==> config.mk <==
export PLATFORM = asap7
export DESIGN_NAME = apb_master_bridge
export DESIGN_NICKNAME = d
export VERILOG_FILES = /design/src/rtl/apb_pkg.sv /design/src/rtl/apb_wait_timer.sv /design/src/rtl/apb_master_bridge.sv
export SDC_FILE = /design/constraint.sdc
export NUM_CORES = 1
export LEC_CHECK = 0
export BUFFER_PORTS_ARGS = -buffer_cell BUFx2_ASAP7_75t_R
export CORE_MARGIN = 2
export CORE_UTILIZATION = 45
export CORNER = BC
export CTS_CLUSTER_SIZE = 25
export DETAILED_ROUTE_END_ITERATION = 10
export PLACE_DENSITY = 0.74
export REMOVE_ABC_BUFFERS = 1
export SETUP_SLACK_MARGIN = 20.0
export SKIP_CTS_REPAIR_TIMING = 1
export SYNTH_ARGS = -nofsm -noshare
export SYNTH_HDL_FRONTEND = slang
export SYNTH_SLANG_ARGS = --single-unit
==> constraint.sdc <==
# times in ps, capacitances in fF
create_clock -name pclk -period 212 [get_ports pclk]
set_clock_uncertainty 5 [all_clocks]
set_input_delay 42.4 -clock pclk [delete_from_list [all_inputs] [get_ports pclk]]
set_output_delay 42.4 -clock pclk [all_outputs]
set_load 0.5 [all_outputs]
==> src/rtl/apb_pkg.sv <==
// Shared APB definitions: bus widths and the bridge FSM state encoding.
package apb_pkg;

  localparam int unsigned APB_DW = 32;
  localparam int unsigned APB_SW = 4;

  typedef logic [1:0] apb_state_t;

  localparam apb_state_t IDLE   = 2'b00;
  localparam apb_state_t SETUP  = 2'b01;
  localparam apb_state_t ACCESS = 2'b10;

endpackage

==> src/rtl/apb_wait_timer.sv <==
// Saturating wait-state counter; expire flags the last allowed ACCESS wait cycle.
module apb_wait_timer #(
  parameter int unsigned TO_CYC = 256
) (
  input  logic clk,
  input  logic rst_n,
  input  logic clear,
  input  logic enable,
  output logic expire
);

  localparam int unsigned TW = (TO_CYC == 0) ? 1 : $clog2(TO_CYC + 1);

  logic [TW-1:0] count_q, count_d;

  always_comb begin
    count_d = count_q;
    if (clear) begin
      count_d = '0;
    end else if (enable && (count_q != '1)) begin
      count_d = count_q + 1'b1;
    end
  end

  always_ff @(posedge clk or negedge rst_n) begin
    if (!rst_n) begin
      count_q <= '0;
    end else begin
      count_q <= count_d;
    end
  end

  // TO_CYC == 0 disables the abort entirely.
  assign expire = (TO_CYC != 0) && (count_q == TW'(TO_CYC - 1));

endmodule

==> src/rtl/apb_master_bridge.sv <==
// APB4 initiator: one outstanding request mapped onto SETUP/ACCESS with wait-state timeout.
module apb_master_bridge
  import apb_pkg::*;
#(
  parameter int unsigned AW     = 32,
  parameter int unsigned TO_CYC = 256
) (
  input  logic              pclk,
  input  logic              preset_n,
  input  logic              cmd_req,
  output logic              cmd_gnt,
  input  logic              cmd_we,
  input  logic [AW-1:0]     cmd_addr,
  input  logic [APB_SW-1:0] cmd_strb,
  input  logic [APB_DW-1:0] cmd_wdata,
  output logic              rsp_vld,
  output logic [APB_DW-1:0] rsp_rdata,
  output logic              rsp_err,
  output logic              psel,
  output logic              penable,
  output logic [AW-1:0]     paddr,
  output logic              pwrite,
  output logic [APB_SW-1:0] pstrb,
  output logic [APB_DW-1:0] pwdata,
  input  logic [APB_DW-1:0] prdata,
  input  logic              pready,
  input  logic              pslverr
);

  apb_state_t          state_q, state_d;
  logic                psel_d, penable_d, pwrite_d;
  logic [AW-1:0]       paddr_d;
  logic [APB_SW-1:0]   pstrb_d;
  logic [APB_DW-1:0]   pwdata_d, rsp_rdata_d;
  logic                rsp_vld_d, rsp_err_d;
  logic                timer_expire;

  apb_wait_timer #(
    .TO_CYC (TO_CYC)
  ) u_wait_timer (
    .clk    (pclk),
    .rst_n  (preset_n),
    .clear  (state_q != ACCESS),
    .enable ((state_q == ACCESS) && !pready),
    .expire (timer_expire)
  );

  assign cmd_gnt = (state_q == IDLE);

  always_comb begin
    state_d     = state_q;
    psel_d      = psel;
    penable_d   = penable;
    paddr_d     = paddr;
    pwrite_d    = pwrite;
    pstrb_d     = pstrb;
    pwdata_d    = pwdata;
    rsp_vld_d   = 1'b0;
    rsp_err_d   = rsp_err;
    rsp_rdata_d = rsp_rdata;
    case (state_q)
      IDLE: begin
        if (cmd_req) begin
          state_d   = SETUP;
          psel_d    = 1'b1;
          penable_d = 1'b0;
          paddr_d   = cmd_addr;
          pwrite_d  = cmd_we;
          pstrb_d   = cmd_we ? cmd_strb : '0;
          pwdata_d  = cmd_we ? cmd_wdata : '0;
        end
      end
      SETUP: begin
        state_d   = ACCESS;
        penable_d = 1'b1;
      end
      ACCESS: begin
        if (pready) begin
          state_d     = IDLE;
          psel_d      = 1'b0;
          penable_d   = 1'b0;
          rsp_vld_d   = 1'b1;
          rsp_err_d   = pslverr;
          rsp_rdata_d = (!pwrite && !pslverr) ? prdata : '0;
        end else if (timer_expire) begin
          // Hung responder: abort and report an error; a late pready lands in IDLE.
          state_d     = IDLE;
          psel_d      = 1'b0;
          penable_d   = 1'b0;
          rsp_vld_d   = 1'b1;
          rsp_err_d   = 1'b1;
          rsp_rdata_d = '0;
        end
      end
      default: begin
        state_d   = IDLE;
        psel_d    = 1'b0;
        penable_d = 1'b0;
      end
    endcase
  end

  always_ff @(posedge pclk or negedge preset_n) begin
    if (!preset_n) begin
      state_q   <= IDLE;
      psel      <= 1'b0;
      penable   <= 1'b0;
      paddr     <= '0;
      pwrite    <= 1'b0;
      pstrb     <= '0;
      pwdata    <= '0;
      rsp_vld   <= 1'b0;
      rsp_err   <= 1'b0;
      rsp_rdata <= '0;
    end else begin
      state_q   <= state_d;
      psel      <= psel_d;
      penable   <= penable_d;
      paddr     <= paddr_d;
      pwrite    <= pwrite_d;
      pstrb     <= pstrb_d;
      pwdata    <= pwdata_d;
      rsp_vld   <= rsp_vld_d;
      rsp_err   <= rsp_err_d;
      rsp_rdata <= rsp_rdata_d;
    end
  end

endmodule

; After elaboration in Yosys (flattened, before gate mapping)
; Index checks and enable logic that the tools add are counted.
[word_totals]
register_bits = 116
latchBits = 0
mem_bits_rw = 0
rom_bits = 0
in_bits = 106
out_inout_bits = 106
wordCells = 55
mem_count = 0
[classes]
add_sub_neg = 1
n_mul = 0
div_mod_pow = 0
order_cmp = 0
n_eq_ne = 7
shifts = 0
n_mux = 22
bitwise_logic = 1
reduce_logical = 13
[ops]
columns = op, count
row1 = 32-bit two-way mux, 4
row2 = 9-bit two-way mux, 2
row3 = "9-bit by 1-bit adder with 9-bit output, second input constant", 1
row4 = "9-bit by 8-bit == test with 1-bit output, second input constant", 1
row5 = 1-bit two-way mux, 9
row6 = "9-bit != test, second input constant", 1
row7 = 2-bit two-way mux, 3
row8 = 1-bit one-hot mux with 3 select lines, 2
row9 = 2-bit one-hot mux with 3 select lines, 1
row10 = 2-bit AND reduction, 3
row11 = 4-bit two-way mux, 1
row12 = "2-bit != test, second input constant", 2
row13 = 2-bit nonzero test, 2
row14 = 1-bit logical AND, 3
row15 = 1-bit zero test, 3
row16 = "3-bit != test, second input constant", 1
row17 = 3-bit AND reduction, 1
row18 = "2-bit by 1-bit == test with 1-bit output, second input constant", 1
row19 = "2-bit == test, second input constant", 1
row20 = 2-bit zero test, 1
row21 = 1-bit inverter, 1

; Logic depth before layout (Yosys ltp)
; Gate-level depths: netlist (run 1).
[depth]
ltp_word = 5
mapped_depth = 6
depth_no_buf = 5

; Hierarchy
; From an unflattened synthesis (run 1), not the netlist that was laid out.
[hier_totals]
cells_unflattened = 481
hier_area_um2 = 74.008
[by_module_without_submodules]
columns = mod, instances, cells_per_inst, area_per_inst_um2, seq_area_each_um2
row1 = apb_master_bridge, 1, 422, 65.027, 40.182
row2 = apb_wait_timer, 1, 59, 8.981, 3.412

; Worst setup path before layout (run 1)
; Ideal clock, no wire load.
[synth_path]
kind = reg-to-reg
from = reg u_wait_timer.count_q[6]
to = reg rsp_rdata[16]
setup_ps = 5.7
arrival_time_ps = 168.9
required_time_ps = 201.3
path_slack_ps = 32.4
path_stages_with_launch = 6
n_path_buf = 1
cell_sequence = DFFASRHQNx1 -> OR4x1 -> OA31x2 -> OR2x6 -> BUFx6f -> AO32x1
[synth_between]
elab_chain_len = 3
[synth_lines]
columns = element, line
row1 = start: declaration, apb_wait_timer.sv:14  ; logic [TW-1:0] count_q, count_d;
row2 = start signal: assignment, apb_wait_timer.sv:29  ; count_q <= count_d;
row3 = 9-bit by 8-bit == test with 1-bit output, apb_wait_timer.sv:34  ; assign expire = (TO_CYC != 0) && (count_q == TW'(TO_CYC - 1));
row4 = 2-bit nonzero test (no line), --
row5 = 2-bit AND reduction (no line), --
row6 = end signal: assignment, apb_master_bridge.sv:125  ; rsp_rdata <= rsp_rdata_d;
row7 = end: declaration, apb_master_bridge.sv:17  ; output logic [APB_DW-1:0] rsp_rdata,
; Every way passes these cells.
; A chain may end at the register's enable or synchronous reset.

==> results.ini, run 1 <==
[synth]
synth.cell_area_um2=72.0
synth_compound_area_share_pct=16.1
synth.yosys.warnings=1
synthXorXnorAreaFrac_pct=0.445
combinational_family_with_the_most_area_after_synthesis=compound AO/OA/AOI/OAI gates
synth_fa_ha_area_share_pct=0
yosysSeqAreaShare_pct=60.5
syn-mean-instance-area_um2=0.151
synthSimpleGateAreaFrac_pct=12.6
ys_seq_elements=115
synthCells=477
post_synth_num_cell_types=27

[route]
ant_nets=0
m4WireLength_um=401
num_vias=6362
viasPerCell=6.24
routedWlPerCell_um=2.06
route.final.wire_length_um=2100
drcViolationCount=0
detailedRoute.firstIterationViolations=133
m2Wirelength_um=679
first_pass_iters=4
route.m3.wl_um=907

[critical_path]
rr_worst_depth=5
end_kind=output port
timing.critical_path.required_ps=165
setup.worst_path.class=register to output port
critical_path.startpoint_type=register
arrival_ps=149
critPathMaxFanout=4

[cells_and_area]
layout-drive-gt1-share_pct=44.7
antenna-diode-count=0
num-nets-final=1022
syn_to_final_growth_pct=49.6

[timing]
finalCritPeriodShare_pct=92.9
slew_viol_final=0
max_freq_mhz=5080
period_needed_ps=197
timing_hold_violations_final=0
fin_hold_ws_ps=2.54
rsz0062_at_grt=yes
tightestPinTransition_ps=103
setup-violations-final=0
relSlewSlack_pct=67.9
post-route-worst-setup-slack_ps=15.1

[die]
fp.dieArea_um2=277
die_x_um=16.7
row_count=46
placeableCoreArea_um2=156
initial_utilization_pct=46.1
top_level_ports=212
die_height_um=16.7

[clocking]
cts_max_level=4
cts_sinks=115
cts_buffers=17
cts.path.max_buffers=2
cts_tree=done
clk_root_buffer_cell=BUFx4
clock_insertion_delay_at_the_later_pin_of_the_skew_report_ps=61
clkSlewWorstSetupHoldPaths_ps=11

[place]
port_buffers=211
dp_worst_setup_slack_ps=23.1
place_hpwl_um=1480
routabilityCongestion=0.579

[worst_hold_path]
whs_path_depth=3
holdCritPathClass=input pin to register

[pwr]
worst_ir_drop_vdd_mv=7.97
power.leakage_nw=50.6
pwr_density_cell_nw_per_um2=35000

[grt]
grt_pass1_vias=5274
grt.total_usage_pct=8.11
grt_remaining_overflow=0
grt_start_max_net_pins=70
grt_pass1_wl_um=2860

[outcome]
outcome=finished clean

[flow_run]
timing.max_cap.violations=0

-- layout make-up --
| type | count | area, µm² |
|---|---|---|
| Clock inverter | 6 | 0.467 |
| Inverter | 115 | 5.06 |
| Clock buffer | 25 | 4.90 |
| Timing Repair Buffer | 334 | 25.0 |
| Tie cell | 115 | 5.03 |
| Sequential cell | 115 | 43.6 |
| Multi-Input combinational cell | 218 | 21.0 |
| Fill cell | 728 | 48.5 |
| Tap cell | 92 | 2.68 |
-- cells in the mapped netlist --
cell         instances  area, µm²
OA211x2              1      0.117
OR2x6                1      0.175
TIEHIx1              1     0.0437
OR4x1                2      0.204
OR5x1                2      0.233
NAND2x2              1      0.146
AND5x1               1      0.117
OA21x2               1      0.102
AO31x2               1      0.233
AOI21x1              5      0.583
DFFASRHQNx1        115       43.6
OR3x1                5      0.437
AO32x1              32       3.73
INVx2                2      0.117
NOR2x1               6      0.525
BUFx2               24       1.75
OA31x2               1      0.219
INVx1              113       4.94
AND2x2              36       3.15
OAI21x1              2      0.233
NOR3x1               1      0.160
AND3x1              40       3.50
XNOR2x2              2      0.321
NAND2x1              1     0.0875
BUFx6f               4      0.583
OR2x2                4      0.350
AO21x1              73       6.39
-- power by group --
| part | internal, mW | switching, mW | total [mW] |
|---|---|---|---|
| Combinational | 0.740 | 0.698 | 1.44 |
| Clock | 0.654 | 0.344 | 0.998 |
| Sequential | 1.22 | 0.116 | 1.34 |
-- cells by family (layout without fill, tap and decap cells) --
logic type	after synthesis	in the layout
flip-flops	115	115
buffers and inverters	143	480
XOR/XNOR	2	2
other	1	115
AO/OA/AOI/OAI	116	116
AND/OR/NAND/NOR	100	100
-- placed cells by master (no fill, tap or decap) --
| cell type | count |
|---|---|
| BUFx2 | 314 |
| DFFASRHQNx1 | 115 |
| TIEHIx1 | 115 |
| INVx1 | 113 |
| AO21x1 | 73 |
| AND3x1 | 40 |
| AND2x2 | 36 |
| AO32x1 | 32 |
| BUFx10 | 16 |
| BUFx3 | 15 |
| NOR2x1 | 6 |
| OR3x1 | 5 |
| AOI21x1 | 5 |
| BUFx6f | 5 |
| OR2x2 | 4 |
| BUFx12 | 4 |
| INVx3 | 4 |
| BUFx8 | 4 |
| INVx2 | 2 |
| OR4x1 | 2 |
| OR5x1 | 2 |
| OAI21x1 | 2 |
| XNOR2x2 | 2 |
| INVx4 | 2 |
| NAND2x1 | 1 |
| OA31x2 | 1 |
| OR2x6 | 1 |
| NAND2x2 | 1 |
| OA21x2 | 1 |
| AO31x2 | 1 |
| AND5x1 | 1 |
| OA211x2 | 1 |
| NOR3x1 | 1 |
| BUFx4 | 1 |
-- metrics by stage --
stage	util [%]	cell area, µm²	total power, mW	TNS (ps)	cells
after floorplan	-	74.7	2.11	-5716	563
after global placement	60.3	94.2	2.71	0	879
after detailed placement	60.3	94.2	2.73	0	879
after CTS	63.7	99.6	3.73	0	910
after global routing	69.0	108	3.90	0	1020
final	69.0	108	3.77	0	1020
-- state kept, by name (all words and copies together) (netlist names), 4 cells and up --
register / count
paddr: 32
pwdata: 32
rsp_rdata: 32
u_wait_timer.count_q: 9
pstrb: 4
-- routing by layer --
metal  track usage [%]  vias to the layer above  share of wire [%]
M7                   0                        -                  0
M6                   0                        0                  0
M5                3.85                        4                5.3
M4                7.81                      114                 19
M3                13.1                      622                 43
M2                15.9                     3320                 32
M1                   -                     2302                  -
-- path summary, 6_finish.rpt --
check | startpoint | to | slack (ps)
max reg2reg | u_wait_timer.count_q[4]$_DFFE_PN0P_ | u_wait_timer.count_q[2]$_DFFE_PN0P_ | 21
min reg2reg | rsp_err$_DFFE_PN0P_ | rsp_err$_DFFE_PN0P_ | 36
min in group asynchronous | preset_n | rsp_rdata[28]$_DFFE_PN0P_ | 9
max | penable$_DFFE_PN0P_ | cmd_gnt | 15
max in group asynchronous | preset_n | pwdata[24]$_DFFE_PN0P_ | 168
min | cmd_addr[26] | paddr[26]$_DFFE_PN0P_ | 3
-- critical path, stage by stage, from the launching register on --
cell,delay [ps]
DFFASRHQNx1,50
AND2x2,24
BUFx3,14
Note: power is estimated with default switching activity, not from simulation.
==> run 2: changes to the inputs <==
- BUFFER_PORTS_ARGS: -buffer_cell BUFx2_ASAP7_75t_R -> -buffer_cell BUFx4_ASAP7_75t_R
==> run 2 against run 1 <==
Combinational power grew 18%. Count of clock-buffer cells in the layout up 2. Critical path depth rose by 3. Maximum frequency is 0.26% lower. Die area unchanged. Design area rose by 2.2%. Worst setup slack got worse by 0.52 ps. Clock power is essentially flat. Via count decreased by 5.8%.
==> results.ini, run 2 (synthesis gave the netlist of run 1 again) <==
[route]
route.final.wire_length_um=2050
routedWlPerCell_um=2.15
route.m3.wl_um=852
ant_nets=0
drcViolationCount=0
viasPerCell=6.29
detailedRoute.firstIterationViolations=181
first_pass_iters=4
num_vias=5995
m2Wirelength_um=655
m4WireLength_um=425

[clocking]
cts_buffers=17
cts_max_level=4
clock_insertion_delay_at_the_later_pin_of_the_skew_report_ps=61
cts_tree=done
clkSlewWorstSetupHoldPaths_ps=10
cts_sinks=115
cts.path.max_buffers=2
clk_root_buffer_cell=BUFx4

[critical_path]
critical_path.startpoint_type=register
critPathMaxFanout=69
timing.rr.start=penable$_DFFE_PN0P_
arrival_ps=238
cp-startpoint=penable$_DFFE_PN0P_
end_kind=register
setup.worst_path.class=register to register
timing.critical_path.required_ps=252

[cells_and_area]
final_core_utilization_pct=70.5
post_layout_nonfiller_instances=953
largest_registers=paddr (32), pwdata (32), rsp_rdata (32)
layout-drive-gt1-share_pct=40.5
syn_to_final_growth_pct=52.8
num-nets-final=954
mostFrequentLayoutCells=210 x BUFx4, 115 x DFFASRHQNx1, 115 x TIEHIx1, 113 x INVx1, 73 x AO21x1
antenna-diode-count=0
layout_commonest_cell=BUFx4

[timing]
setup_total_negative_slack_ps=0
slew_viol_final=0
period_needed_ps=197
fin_hold_ws_ps=0.109
relSlewSlack_pct=67.3
rsz0062_at_grt=yes
timing_hold_violations_final=0
max_freq_mhz=5070
post-route-worst-setup-slack_ps=14.6
finalCritPeriodShare_pct=93.1
setup-violations-final=0
tightestPinTransition_ps=105

[pwr]
power.leakage_nw=55.6
pwr_density_cell_nw_per_um2=37000
worst_ir_drop_vdd_mv=10.5

[grt]
grt_pass1_vias=5426
grt_pass1_wl_um=3000
grt_start_max_net_pins=70
grt_remaining_overflow=0
grt.total_usage_pct=8.53

[die]
top_level_ports=212
initial_utilization_pct=46.1
die_height_um=16.7
fp.dieArea_um2=277
placeableCoreArea_um2=156
die_x_um=16.7
row_count=46

[place]
port_buffers=211
dp_worst_setup_slack_ps=26.4
routabilityCongestion=0.567
place_hpwl_um=1500
dpl.cell_count=876

[worst_hold_path]
holdCritPathClass=input pin to asynchronous set/reset pin

[flow_run]
timing.max_cap.violations=0

[outcome]
outcome=finished clean

## run 2: changes by cell type in the layout (fill, tap and decap cells not counted), sizes merged
cell  before  now
BUF      359  293
INV      121  120
## run 2: final timing paths
| path | end | slack [ps] | cells past startpoint |
|---|---|---|---|
| min | u_wait_timer.count_q[2]$_DFFE_PN0P_ | 0.1 | 2 |
| min in group pclk | pwdata[27]$_DFFE_PN0P_ | 3 | 3 |
| max in group asynchronous | paddr[12]$_DFFE_PN0P_ | 131 | 3 |
| max | paddr[6]$_DFFE_PN0P_ | 15 | 5 |
| max reg2reg | paddr[6]$_DFFE_PN0P_ | 15 | 5 |
| min reg2reg | rsp_err$_DFFE_PN0P_ | 35 | 1 |
## run 2: layout make-up
| type | instances | area, µm² |
|---|---|---|
| multi-input cells | 218 | 21.6 |
| well taps | 92 | 2.68 |
| flip-flops and latches | 115 | 43.6 |
| clock buffers | 27 | 5.21 |
| tie cells | 115 | 5.03 |
| clock inverters | 5 | 0.394 |
| inverters | 115 | 5.07 |
| fillers | 754 | 46.2 |
| repair buffers | 266 | 26.5 |
## run 2: metrics by stage
step                      cell area, µm²  power (mW)
after CTS                            106        4.01
final                                110        4.07
after detailed placement             100        2.97
after global routing                 110        4.21
after global placement               100        2.95
after floorplan                     74.7        2.11
## run 2: report_power, final
part,leakage [nW],switching (mW),internal [mW]
Combinational,37.9,0.698,1.00
Sequential,12.6,0.114,1.22
Clock,5.17,0.344,0.689
Total,55.6,1.16,2.91
## run 2: routing by layer
metal  vias up  track usage (%)  part of all wire (%)
M5           4             3.55                   5.8
M1        2167                -                     -
M4         104             8.57                    21
M7           -                0                     0
M6           0                0                     0
M3         555             14.0                    42
M2        3165             16.6                    32
## run 2: worst max-delay path, stage by stage, from the launching register on
cell	delay (ps)
DFFASRHQNx1	50
AND2x2	23
BUFx3	15
NAND2x2	10
BUFx10	23
AO21x1	25
==> run 3: changes to the inputs <==
- CELL_PAD_IN_SITES_DETAIL_PLACEMENT: not set -> 0
- CELL_PAD_IN_SITES_GLOBAL_PLACEMENT: not set -> 1
- CORE_UTILIZATION: 45 -> 39
- PLACE_DENSITY: 0.74 -> not set
- PLACE_DENSITY_LB_ADDON: not set -> 0.1
==> run 3 against run 2 <==
Die area grew 12%. Via count shrank 0.97%. Critical path depth shrank 3. Sequential share of layout area grew 0.16 points. Flip-flop and latch count is the same. Maximum frequency shrank 1.2%. Clock power shrank 5%. Cell count grew 0.73%. Largest power group unchanged.
==> results.ini, run 3 (synthesis gave the netlist of run 1 again) <==
[worst_hold_path]
holdCritPathClass=input pin to register

[pwr]
worst_ir_drop_vdd_mv=8.84
power.leakage_nw=55.1
pwr_density_cell_nw_per_um2=36400
total_power_mw=3.99

[cells_and_area]
num-nets-final=958
layout_commonest_cell=BUFx4
largest_registers=paddr (32), pwdata (32), rsp_rdata (32)
mostFrequentLayoutCells=210 x BUFx4, 115 x DFFASRHQNx1, 115 x TIEHIx1, 113 x INVx1, 73 x AO21x1
syn_to_final_growth_pct=52.2
antenna-diode-count=0
layout-drive-gt1-share_pct=40.5

[clocking]
cts.path.max_buffers=2
clock_insertion_delay_at_the_later_pin_of_the_skew_report_ps=60
cts_sinks=115
clkSlewWorstSetupHoldPaths_ps=11
cts_tree=done
cts_max_level=4
clk_root_buffer_cell=BUFx4
cts_buffers=17

[die]
row_count=49
fp.dieArea_um2=309
placeableCoreArea_um2=179
top_level_ports=212
die_x_um=17.6
die_height_um=17.6
initial_utilization_pct=40.3

[critical_path]
setup.worst_path.class=register to output port
critical_path.startpoint_type=register
end_kind=output port
rr_worst_depth=4
timing.rr.start=u_wait_timer.count_q[4]$_DFFE_PN0P_
crit-reg2reg-capture=rsp_rdata[28]$_DFFE_PN0P_
arrival_ps=152
timing.critical_path.to=cmd_gnt
critPathMaxFanout=6
timing.critical_path.required_ps=165
cp-startpoint=state_q[0]$_DFFE_PN0P_
worst-r2r-setup-slack_ps=24

[place]
port_buffers=211
place_hpwl_um=1490
routabilityCongestion=0.549
dp_worst_setup_slack_ps=22.6

[route]
m4WireLength_um=284
m2Wirelength_um=663
first_pass_iters=4
viasPerCell=6.18
route.m3.wl_um=900
route.final.wire_length_um=2050
num_vias=5937
routedWlPerCell_um=2.13
detailedRoute.firstIterationViolations=162
drcViolationCount=0
ant_nets=0

[grt]
grt_pass1_wl_um=2950
grt_start_max_net_pins=70
grt.total_usage_pct=7.75
grt_pass1_vias=5269
grt_remaining_overflow=0

[timing]
timing_hold_violations_final=0
rsz0062_at_grt=yes
max_freq_mhz=5010
tightestPinTransition_ps=78.8
relSlewSlack_pct=75.4
setup_total_negative_slack_ps=0
post-route-worst-setup-slack_ps=12.3
slew_viol_final=0
finalCritPeriodShare_pct=94.2
period_needed_ps=200
setup-violations-final=0

[outcome]
outcome=finished clean

[flow_run]
timing.max_cap.violations=0

## run 3: cell type report
| class | instances | area, µm² |
|---|---|---|
| tie cells | 115 | 5.03 |
| clock inverters | 2 | 0.146 |
| clock buffers | 27 | 5.09 |
| repair buffers | 269 | 26.7 |
| well taps | 98 | 2.86 |
| fillers | 976 | 69.0 |
| inverters | 115 | 5.06 |
| multi-input cells | 219 | 21.2 |
| flip-flops and latches | 115 | 43.6 |
## run 3: power by group
| part | leakage (nW) | total, mW | internal, mW | switching [mW] |
|---|---|---|---|---|
| registers | 12.6 | 1.33 | 1.22 | 0.111 |
| clock network | 4.84 | 0.983 | 0.660 | 0.322 |
| logic | 37.7 | 1.67 | 0.993 | 0.680 |
## run 3: per-layer routing
layer | part of all wire [%] | vias to the layer above | GRT usage [%]
M7 | 0 | - | 0
M6 | 0 | 0 | 0
M5 | 9.8 | 0 | 5.10
M4 | 14 | 162 | 5.05
M3 | 44 | 443 | 13.7
M2 | 32 | 3159 | 14.8
M1 | - | 2173 | -
## run 3: critical path: stages, from the launching register on
cell	delay (ps)
DFFASRHQNx1	56
AND2x4	25
BUFx6f	12
## run 3: how the worst min path moves through the flow
stage,from,end,slack [ps],cells past startpoint
3_3_place_gp,rsp_err$_DFFE_PN0P_,rsp_err$_DFFE_PN0P_,35,1
5_1_grt,cmd_wdata[22],pwdata[22]$_DFFE_PN0P_,0.1,3
4_1_cts,preset_n,rsp_rdata[27]$_DFFE_PN0P_,-12,1
2_1_floorplan,preset_n,paddr[0]$_DFFE_PN0P_,20,0
6_report,cmd_wdata[22],pwdata[22]$_DFFE_PN0P_,4,3
3_5_place_dp,rsp_err$_DFFE_PN0P_,rsp_err$_DFFE_PN0P_,37,1
## run 3: metrics by stage
| stage | cell area [µm²] | util, % | std cells | hold slack (ps) |
|---|---|---|---|---|
| 2_1_floorplan | 74.7 | - | 563 | 20.5 |
| 3_3_place_gp | 100 | 56.0 | 880 | 34.8 |
| 3_5_place_dp | 100 | 56.0 | 880 | 36.8 |
| 4_1_cts | 105 | 59.0 | 909 | -12.3 |
| 5_1_grt | 110 | 61.4 | 960 | 0.128 |
| 6_report | 110 | 61.4 | 960 | 3.73 |
